==> config.mk <==
export PLATFORM = asap7
export DESIGN_NAME = cacc_dual_reg_prog
export DESIGN_NICKNAME = d
export VERILOG_FILES = /design/src/rtl/cacc_dual_reg_prog.sv
export SDC_FILE = /design/constraint.sdc
export NUM_CORES = 1
export LEC_CHECK = 0
export ABC_AREA = 1
export BUFFER_PORTS_ARGS = -buffer_cell BUFx4_ASAP7_75t_R
export CAP_MARGIN = 10
export CELL_PAD_IN_SITES_DETAIL_PLACEMENT = 1
export CELL_PAD_IN_SITES_GLOBAL_PLACEMENT = 1
export CORE_MARGIN = 1
export CORE_UTILIZATION = 40
export CORNER = TC
export DETAILED_ROUTE_END_ITERATION = 7
export HOLD_SLACK_MARGIN = 8.0
export PLACE_DENSITY = 0.76
export SETUP_SLACK_MARGIN = 20.0
export SLEW_MARGIN = 20
export SYNTH_ARGS = -nofsm -noshare
export SYNTH_HDL_FRONTEND = slang
export SYNTH_SLANG_ARGS = --single-unit
==> constraint.sdc <==
# times in ps, capacitances in fF
create_clock -name nvdla_core_clk -period 390 [get_ports nvdla_core_clk]
set_input_delay 58.5 -clock nvdla_core_clk [delete_from_list [all_inputs] [get_ports nvdla_core_clk]]
set_output_delay 58.5 -clock nvdla_core_clk [all_outputs]
set_load 10 [all_outputs]
==> src/rtl/cacc_dual_reg_prog.sv <==
// Register-programming initiator for the CACC dual register group: writes one layer
// descriptor, fires OP_ENABLE, polls op_en, then reads OUT_SATURATION.
module cacc_dual_reg_prog #(
    parameter int unsigned POLL_GAP  = 4,
    parameter int unsigned MAX_POLLS = 1024,
    parameter int unsigned PCNT_W    = 11
) (
    input  logic        nvdla_core_clk,
    input  logic        nvdla_core_rst,
    input  logic        desc_valid,
    output logic        desc_ready,
    input  logic [4:0]  desc_batches,
    input  logic [4:0]  desc_clip_truncate,
    input  logic [31:0] desc_cya,
    input  logic [31:0] desc_dataout_addr,
    input  logic        desc_line_packed,
    input  logic        desc_surf_packed,
    input  logic [12:0] desc_dataout_height,
    input  logic [12:0] desc_dataout_width,
    input  logic [12:0] desc_dataout_channel,
    input  logic [23:0] desc_line_stride,
    input  logic [23:0] desc_surf_stride,
    input  logic        desc_conv_mode,
    input  logic [1:0]  desc_proc_precision,
    output logic [11:0] reg_offset,
    output logic        reg_wr_en,
    output logic [31:0] reg_wr_data,
    input  logic [31:0] reg_rd_data,
    output logic        done_valid,
    input  logic        done_ready,
    output logic [31:0] done_sat_count,
    output logic        done_timeout,
    output logic        busy
);

    localparam int unsigned GAP_W = (POLL_GAP > 1) ? $clog2(POLL_GAP) : 1;

    typedef enum logic [2:0] {StIdle, StWrite, StWait, StPoll, StSat, StDone} state_e;

    typedef struct packed {
        logic [4:0]  batches;
        logic [4:0]  clip_truncate;
        logic [31:0] cya;
        logic [31:0] dataout_addr;
        logic        line_packed;
        logic        surf_packed;
        logic [12:0] height;
        logic [12:0] width;
        logic [12:0] channel;
        logic [23:0] line_stride;
        logic [23:0] surf_stride;
        logic        conv_mode;
        logic [1:0]  proc_precision;
    } desc_t;

    function automatic logic [11:0] wr_offset(input logic [3:0] idx);
        case (idx)
            4'd0:    wr_offset = 12'h00c;
            4'd1:    wr_offset = 12'h010;
            4'd2:    wr_offset = 12'h014;
            4'd3:    wr_offset = 12'h018;
            4'd4:    wr_offset = 12'h01c;
            4'd5:    wr_offset = 12'h020;
            4'd6:    wr_offset = 12'h024;
            4'd7:    wr_offset = 12'h028;
            4'd8:    wr_offset = 12'h02c;
            4'd9:    wr_offset = 12'h034;
            4'd10:   wr_offset = 12'h008;
            default: wr_offset = 12'h000;
        endcase
    endfunction

    function automatic logic [31:0] wr_word(input logic [3:0] idx, input desc_t f);
        case (idx)
            4'd0:    wr_word = {18'b0, f.proc_precision, 11'b0, f.conv_mode};
            4'd1:    wr_word = {3'b0, f.height, 3'b0, f.width};
            4'd2:    wr_word = {19'b0, f.channel};
            4'd3:    wr_word = f.dataout_addr;
            4'd4:    wr_word = {27'b0, f.batches};
            4'd5:    wr_word = {8'b0, f.line_stride};
            4'd6:    wr_word = {8'b0, f.surf_stride};
            4'd7:    wr_word = {15'b0, f.surf_packed, 15'b0, f.line_packed};
            4'd8:    wr_word = {27'b0, f.clip_truncate};
            4'd9:    wr_word = f.cya;
            4'd10:   wr_word = 32'h1;
            default: wr_word = 32'h0;
        endcase
    endfunction

    state_e              state_q, state_d;
    logic [3:0]          idx_q, idx_d;
    logic [GAP_W-1:0]    gap_q, gap_d;
    logic [PCNT_W-1:0]   pcnt_q, pcnt_d, pcnt_inc;
    desc_t               fld_q, fld_d, fld_in;
    logic [31:0]         sat_q, sat_d;
    logic                to_q, to_d;
    logic [11:0]         offset_q, offset_d;
    logic                wr_en_q, wr_en_d;
    logic [31:0]         wr_data_q, wr_data_d;

    assign fld_in = '{batches: desc_batches, clip_truncate: desc_clip_truncate, cya: desc_cya,
                      dataout_addr: desc_dataout_addr, line_packed: desc_line_packed,
                      surf_packed: desc_surf_packed, height: desc_dataout_height,
                      width: desc_dataout_width, channel: desc_dataout_channel,
                      line_stride: desc_line_stride, surf_stride: desc_surf_stride,
                      conv_mode: desc_conv_mode, proc_precision: desc_proc_precision};

    assign pcnt_inc = pcnt_q + PCNT_W'(1);

    always_comb begin
        state_d   = state_q;
        idx_d     = idx_q;
        gap_d     = gap_q;
        pcnt_d    = pcnt_q;
        fld_d     = fld_q;
        sat_d     = sat_q;
        to_d      = to_q;
        offset_d  = 12'h000;
        wr_en_d   = 1'b0;
        wr_data_d = 32'h0;

        case (state_q)
            StIdle: begin
                if (desc_valid) begin
                    fld_d   = fld_in;
                    pcnt_d  = '0;
                    idx_d   = 4'd0;
                    state_d = StWrite;
                end
            end
            StWrite: begin
                if (idx_q == 4'd10) begin
                    gap_d   = '0;
                    state_d = StWait;
                end else begin
                    idx_d = idx_q + 4'd1;
                end
            end
            StWait: begin
                if (gap_q == GAP_W'(POLL_GAP - 1)) state_d = StPoll;
                else                               gap_d   = gap_q + GAP_W'(1);
            end
            StPoll: begin
                if (!reg_rd_data[0]) begin
                    state_d = StSat;
                end else begin
                    pcnt_d = pcnt_inc;
                    if (pcnt_inc == PCNT_W'(MAX_POLLS)) begin
                        state_d = StSat;
                    end else begin
                        gap_d   = '0;
                        state_d = StWait;
                    end
                end
            end
            StSat: begin
                sat_d   = reg_rd_data;
                // Counter only reaches the limit on the timeout path.
                to_d    = (pcnt_q == PCNT_W'(MAX_POLLS));
                state_d = StDone;
            end
            StDone: begin
                if (done_ready) state_d = StIdle;
            end
            default: state_d = StIdle;
        endcase

        // Bus outputs are registered, so they are decoded from the upcoming state.
        case (state_d)
            StWrite: begin
                offset_d  = wr_offset(idx_d);
                wr_en_d   = 1'b1;
                wr_data_d = wr_word(idx_d, fld_d);
            end
            StPoll:  offset_d = 12'h008;
            StSat:   offset_d = 12'h030;
            default: offset_d = 12'h000;
        endcase
    end

    always_ff @(posedge nvdla_core_clk) begin
        if (nvdla_core_rst) begin
            state_q   <= StIdle;
            idx_q     <= '0;
            gap_q     <= '0;
            pcnt_q    <= '0;
            fld_q     <= '0;
            sat_q     <= '0;
            to_q      <= 1'b0;
            offset_q  <= '0;
            wr_en_q   <= 1'b0;
            wr_data_q <= '0;
        end else begin
            state_q   <= state_d;
            idx_q     <= idx_d;
            gap_q     <= gap_d;
            pcnt_q    <= pcnt_d;
            fld_q     <= fld_d;
            sat_q     <= sat_d;
            to_q      <= to_d;
            offset_q  <= offset_d;
            wr_en_q   <= wr_en_d;
            wr_data_q <= wr_data_d;
        end
    end

    assign reg_offset     = offset_q;
    assign reg_wr_en      = wr_en_q;
    assign reg_wr_data    = wr_data_q;
    assign done_valid     = (state_q == StDone);
    assign done_sat_count = sat_q;
    assign done_timeout   = to_q;
    assign busy           = (state_q != StIdle);
    assign desc_ready     = (state_q == StIdle);

endmodule

After elaboration in Yosys (flattened, before gate mapping)
Memory sizes are Yosys's and may differ from the RTL's.
Cells that the tools add are included.
- add/subtract/negate cells: 3
- equal/unequal tests: 27
- mux-type cells: 23
- bitwise gates (word level): 1
- reduce and logical (&&, ||, !) cells: 8
- operators with widths (kind ; number):
    $pmux 32 s11 ; 1
    $mux 166 ; 2
    $pmux 12 s3 ; 1
    $eq 11x11->1 const B ; 2
    $mux 11 ; 2
    $pmux 11 s2 ; 1
    $mux 3 ; 6
    $pmux 3 s6 ; 1
    $eq 4x3->1 const B ; 4
    $eq 4x4->1 const B ; 4
    $add 11x1->11 const B ; 1
    $ne 2x2->1 const B ; 5
    $eq 3x2->1 const B ; 3
    $eq 3x3->1 const B ; 3
    $eq 4x2->1 const B ; 2
    $mux 2 ; 4
    $mux 4 ; 2
    $pmux 4 s2 ; 1
    $eq 3x1->1 const B ; 2
    $pmux 2 s3 ; 1
    $reduce_bool 3->1 ; 2
    $reduce_and 5->1 ; 1
    $add 4x1->4 const B ; 1
    $eq 4x1->1 const B ; 1
    other kinds (9) ; 9
- bits in registers: 264
- memory bits (read-only): 64
- output and inout bits: 81
- memories: 1
- memory list (name ; depth ; bits a word ; read ports ; clocked after Yosys merged registers in ; write ports ; RTL line ; text):
    (name not given) ; 16 ; 4 ; 1 ; 0 ; 0 ; 57 ; case (idx)

Logic depth before layout (Yosys ltp)
- depth in word-level cells: 8
- depth in mapped cells: 14

Worst setup path before layout
Ideal clock, no wire load.
- path type: reg-to-reg
- start: register state_q[2]
- end: register wr_data_q[1], in the netlist reg_wr_data[1]
- data arrival time: 350.6 ps
- data required time: 369.2 ps
- slack: 18.6 ps
- stages on the path, launching flop included: 13
- path buffers: 0
- clock period less this slack: 371.4 ps
- cell sequence: DFFHQNx1 > NAND2x1 > NOR2x1 > AOI21x1 > NOR2x1 > NOR2x2 > NOR2x2 > NAND2x2 > INVx3 > NAND2x1 > NAND2x1 > NOR2x1 > AOI21x1
- word-level cells in the longest chain between the ends: 5
- elaborated cells on any way between the ends: 28
- those cells by class: eq/ne: 16; mux: 8; bitwise: 1; reduce/logical: 3
- ends and longest elaborated chain (item ; RTL line ; text):
    start, declared ; 90 ; state_e state_q, state_d;
    start signal, assigned ; 183 ; state_q <= StIdle;
    start signal, assigned ; 194 ; state_q <= state_d;
    $logic_not 3->1 (*) ; - ;
    named net desc_ready ; 11 ; output logic desc_ready,
    branches (longest 4 deep; another with $pmux 32 s11) ; - ;
    end signal, assigned ; 203 ; wr_data_q <= wr_data_d;
    end, declared ; 99 ; logic [31:0] wr_data_q, wr_data_d;
Mark *: on every way through the listed nets, which the timed path passes.
A chain may end at the register's enable or synchronous reset.

Worst setup path after layout
- start: register state_q[0]
- end: register wr_data_q[2], in the netlist reg_wr_data[2]
- word-level cells in the longest chain between the ends: 5
- elaborated cells on any way between the ends: 28
- those cells by class: eq/ne: 16; mux: 8; bitwise: 1; reduce/logical: 3
- ends and longest elaborated chain (item):
    branches (longest 5 deep; another with $pmux 32 s11)
Parallel ways; which one is timed is not known.

==> flow_summary.json <==
{
  "status": "complete, no violations",
  "cts_tree": "done",
  "fin_crit_sh_pct": 92.63,
  "dpl.hpwl_um": 3209,
  "numPortBuffers": 274,
  "p_per_area_mw_per_mm2": 8304,
  "num_rows": 77,
  "cts-root-buf": "BUFx4",
  "ys_async_sr_fraction_pct": 0,
  "drt-pass1-iter-count": 4,
  "antennaDiodeCount": 0,
  "core_um2": 437.8,
  "routed-wl-m3_um": 2429,
  "r2r-start": "state_q[0]",
  "cp-end-kind": "flop",
  "maxSlewHeadroom_pct": 15.30,
  "hold_violations": 0,
  "multi_input_area_um2": 90.34,
  "drive_gt1_share_pct": 43.37,
  "cp-startpoint": "state_q[0]",
  "clock_latency_ps": 105,
  "cp_data_arrival_time_ps": 452,
  "area_growth_pct": 31.64,
  "rsz0062_at_grt": "true",
  "netlist_area_um2": 178.4,
  "antenna_left": 0,
  "die_height_um": 23.12,
  "grt_pass1_wl_um": 7433,
  "synth.area.top_cells": "DFFHQNx1 42%, NOR2x1 17%, AO21x1 7.9%",
  "drc": 0,
  "chipWidth_um": 23.12,
  "avgRoutedWirePerCell_um": 2.330,
  "final_common_cell": "NOR2x1",
  "switchingPower_uw": 523.6,
  "switching_share_pct": 26.84,
  "die_area_um2": 534.4,
  "combinationalPowerShare_pct": 21.0,
  "yosysTopAreaCellShare_pct": 41.84,
  "yosysWarnings": 1,
  "h-tree-depth": 1,
  "ys_seq_elements": 256,
  "pwr-share-clk_pct": 35.2,
  "numCtsBuffers": 31,
  "nFillCells": 3102,
  "final.setup.tns_ps": 0,
  "crit_required_ps": 481,
  "globalplace.congestion": 0.5766,
  "worst_slew_pin_slew_ps": 271.0,
  "vias": 13520,
  "grt_max_degree": 108,
  "routed_wirelength_um": 4855,
  "maxCapViolCount": 0,
  "max-clock-path-buffers": 3,
  "ir_drop_mv": 3.552,
  "io_pins": 283,
  "synth_top_area_cell": "DFFHQNx1",
  "cp_max_fo": 52,
  "fin_cells": 2084,
  "p_int_uw": 1427,
  "dp.cells": 1785,
  "crit_type": "reg -> reg",
  "final_cell_mix": "343 x NOR2x1, 277 x BUFx4, 253 x DFFHQNx1, 243 x BUFx2, 162 x AO21x1",
  "fmax_mhz": 2768,
  "rr_worst_depth": 11,
  "netlist_instances": 1403,
  "slew_viol_final": 0,
  "min_path_type": "in -> reg",
  "finalClockSkew_ps": 7.562,
  "cts_num_sinks": 256,
  "hold-path-cell-count": 5,
  "p_leak_uw": 0.2206,
  "layout.nets": 2108,
  "m4WireLength_um": 392,
  "wl_m2_um": 1804,
  "grt.overflow.total": 0,
  "area.sequential_um2": 74.69,
  "worst_hold_slack_ps": 16.03,
  "ys.flop_type": "DFFHQNx1",
  "track_usage_pct": 10.87,
  "rrSetupSlack_ps": 29,
  "clkTransAtPathRegs_ps": 16,
  "cp-start-kind": "flop",
  "r2r_end": "reg_wr_data[2]",
  "yosys.cell_types.count": 36,
  "cp-endpoint": "reg_wr_data[2]",
  "via_per_inst": 6.488,
  "sequentialPowerShare_pct": 43.8,
  "grt_pass1_vias": 13870,
  "synth.avg_cell_area_um2": 0.1272,
  "start_util_pct": 40.75,
  "yosysSeqAreaShare_pct": 41.84,
  "layout_min_cycle_time_ps": 361.2,
  "setup_violations": 0,
  "drtIter0Drc": 255
}
worst min path at each step:
stage | end | from | slack (ps)
6_report | fld_q[117] | desc_dataout_addr[25] | 16
5_1_grt | fld_q[117] | desc_dataout_addr[25] | 8
4_1_cts | fld_q[0] | desc_proc_precision[0] | 8
3_5_place_dp | pcnt_q[6] | pcnt_q[6] | 59
3_3_place_gp | pcnt_q[6] | pcnt_q[6] | 60
2_1_floorplan | pcnt_q[6] | pcnt_q[6] | 57
critical path, stage by stage (launching register included):
cell,delay (ps)
DFFHQNx2,77
BUFx3,31
NAND3x2,21
NOR2x2,20
BUFx6f,28
BUFx10,35
NOR2x1,24
AO21x1,27
NAND2x1,13
NAND2x1,15
NOR2x1,15
AOI21x1,12
final cells by class:
type	count	area share, %
clock buffers	55	3.557
clock inverters	2	0.06208
inverters	132	2.626
multi-input cells	924	38.47
flip-flops and latches	256	31.80
well taps	154	1.912
tie cells	8	0.1490
repair buffers	553	21.42
power groups by stage:
stage | registers (uW) | clock network (uW) | logic [uW]
floorplan | 876 | 0 | 266
global placement | 878 | 0 | 361
detailed placement | 879 | 0 | 362
CTS | 854 | 695 | 404
global route | 854 | 723 | 429
finish | 854 | 686 | 410
through the flow:
step	area (um^2)	total power [uW]	util (%)	worst slack, ps
after floorplan	178.8	1142	-	23.56
after global placement	208.1	1239	47.52	18.59
after detailed placement	208.1	1241	47.52	12.26
after CTS	233.5	1953	53.33	22.92
after global routing	234.9	2006	53.64	14.36
final	234.9	1950	53.64	28.76
synth_stat cells (2+ instances only):
| master | instances |
|---|---|
| AOI21x1 | 40 |
| NOR3x2 | 2 |
| OAI22x1 | 2 |
| OA21x2 | 90 |
| NAND2x2 | 13 |
| OR3x1 | 8 |
| NAND3x2 | 3 |
| BUFx12f | 2 |
| DFFHQNx1 | 256 |
| BUFx3 | 7 |
| BUFx6f | 5 |
| OR4x1 | 2 |
| AND2x2 | 67 |
| AOI211x1 | 16 |
| INVx2 | 6 |
| NOR3x1 | 11 |
| OAI21x1 | 7 |
| INVx5 | 2 |
| NAND2x1 | 99 |
| XOR2x2 | 3 |
| NOR2x1 | 346 |
| AND3x1 | 12 |
| AO21x1 | 162 |
| INVx1 | 121 |
| BUFx2 | 75 |
| INVx4 | 2 |
| NAND3x1 | 9 |
| OA211x2 | 5 |
| NOR2x2 | 7 |
| OA22x2 | 17 |
flip-flops by register name, indices dropped and copies added (netlist names), 2 cells and up:
register,count
gap_q,2
pcnt_q,11
done_sat_count,32
reg_offset,4
state_q,3
reg_wr_data,32
fld_q,166
idx_q,4
kinds of logic (layout without fill, tap and decap cells):
family | Yosys count | in the layout | share of synthesized area [%]
xor+xnor | 3 | 3 | 0.2697
buf+inv | 222 | 742 | 7.592
other cells | 1 | 8 | 0.02452
flops | 256 | 256 | 41.84
simple gates | 581 | 581 | 30.57
compound gates | 340 | 340 | 19.70
what timing repair did:
| item | 4_1_cts | 5_1_grt |
|---|---|---|
| setup endpoints to repair | 23 | 28 |
| pin swaps | 0 | 5 |
| hold buffers | 232 | 3 |
| hold endpoints to repair | 212 | 3 |
| setup buffers | 0 | 7 |
| gates resized for setup | 1 | 12 |
layer usage:
layer	up-vias	global-route usage, %	share of wire, %
M1	5436	-	-
M7	-	0	0
M6	0	0	0
M4	215	3.045	8.1
M3	628	23.15	50
M5	4	3.264	4.7
M2	7237	23.30	37
(Power assumes the default switching activity.)
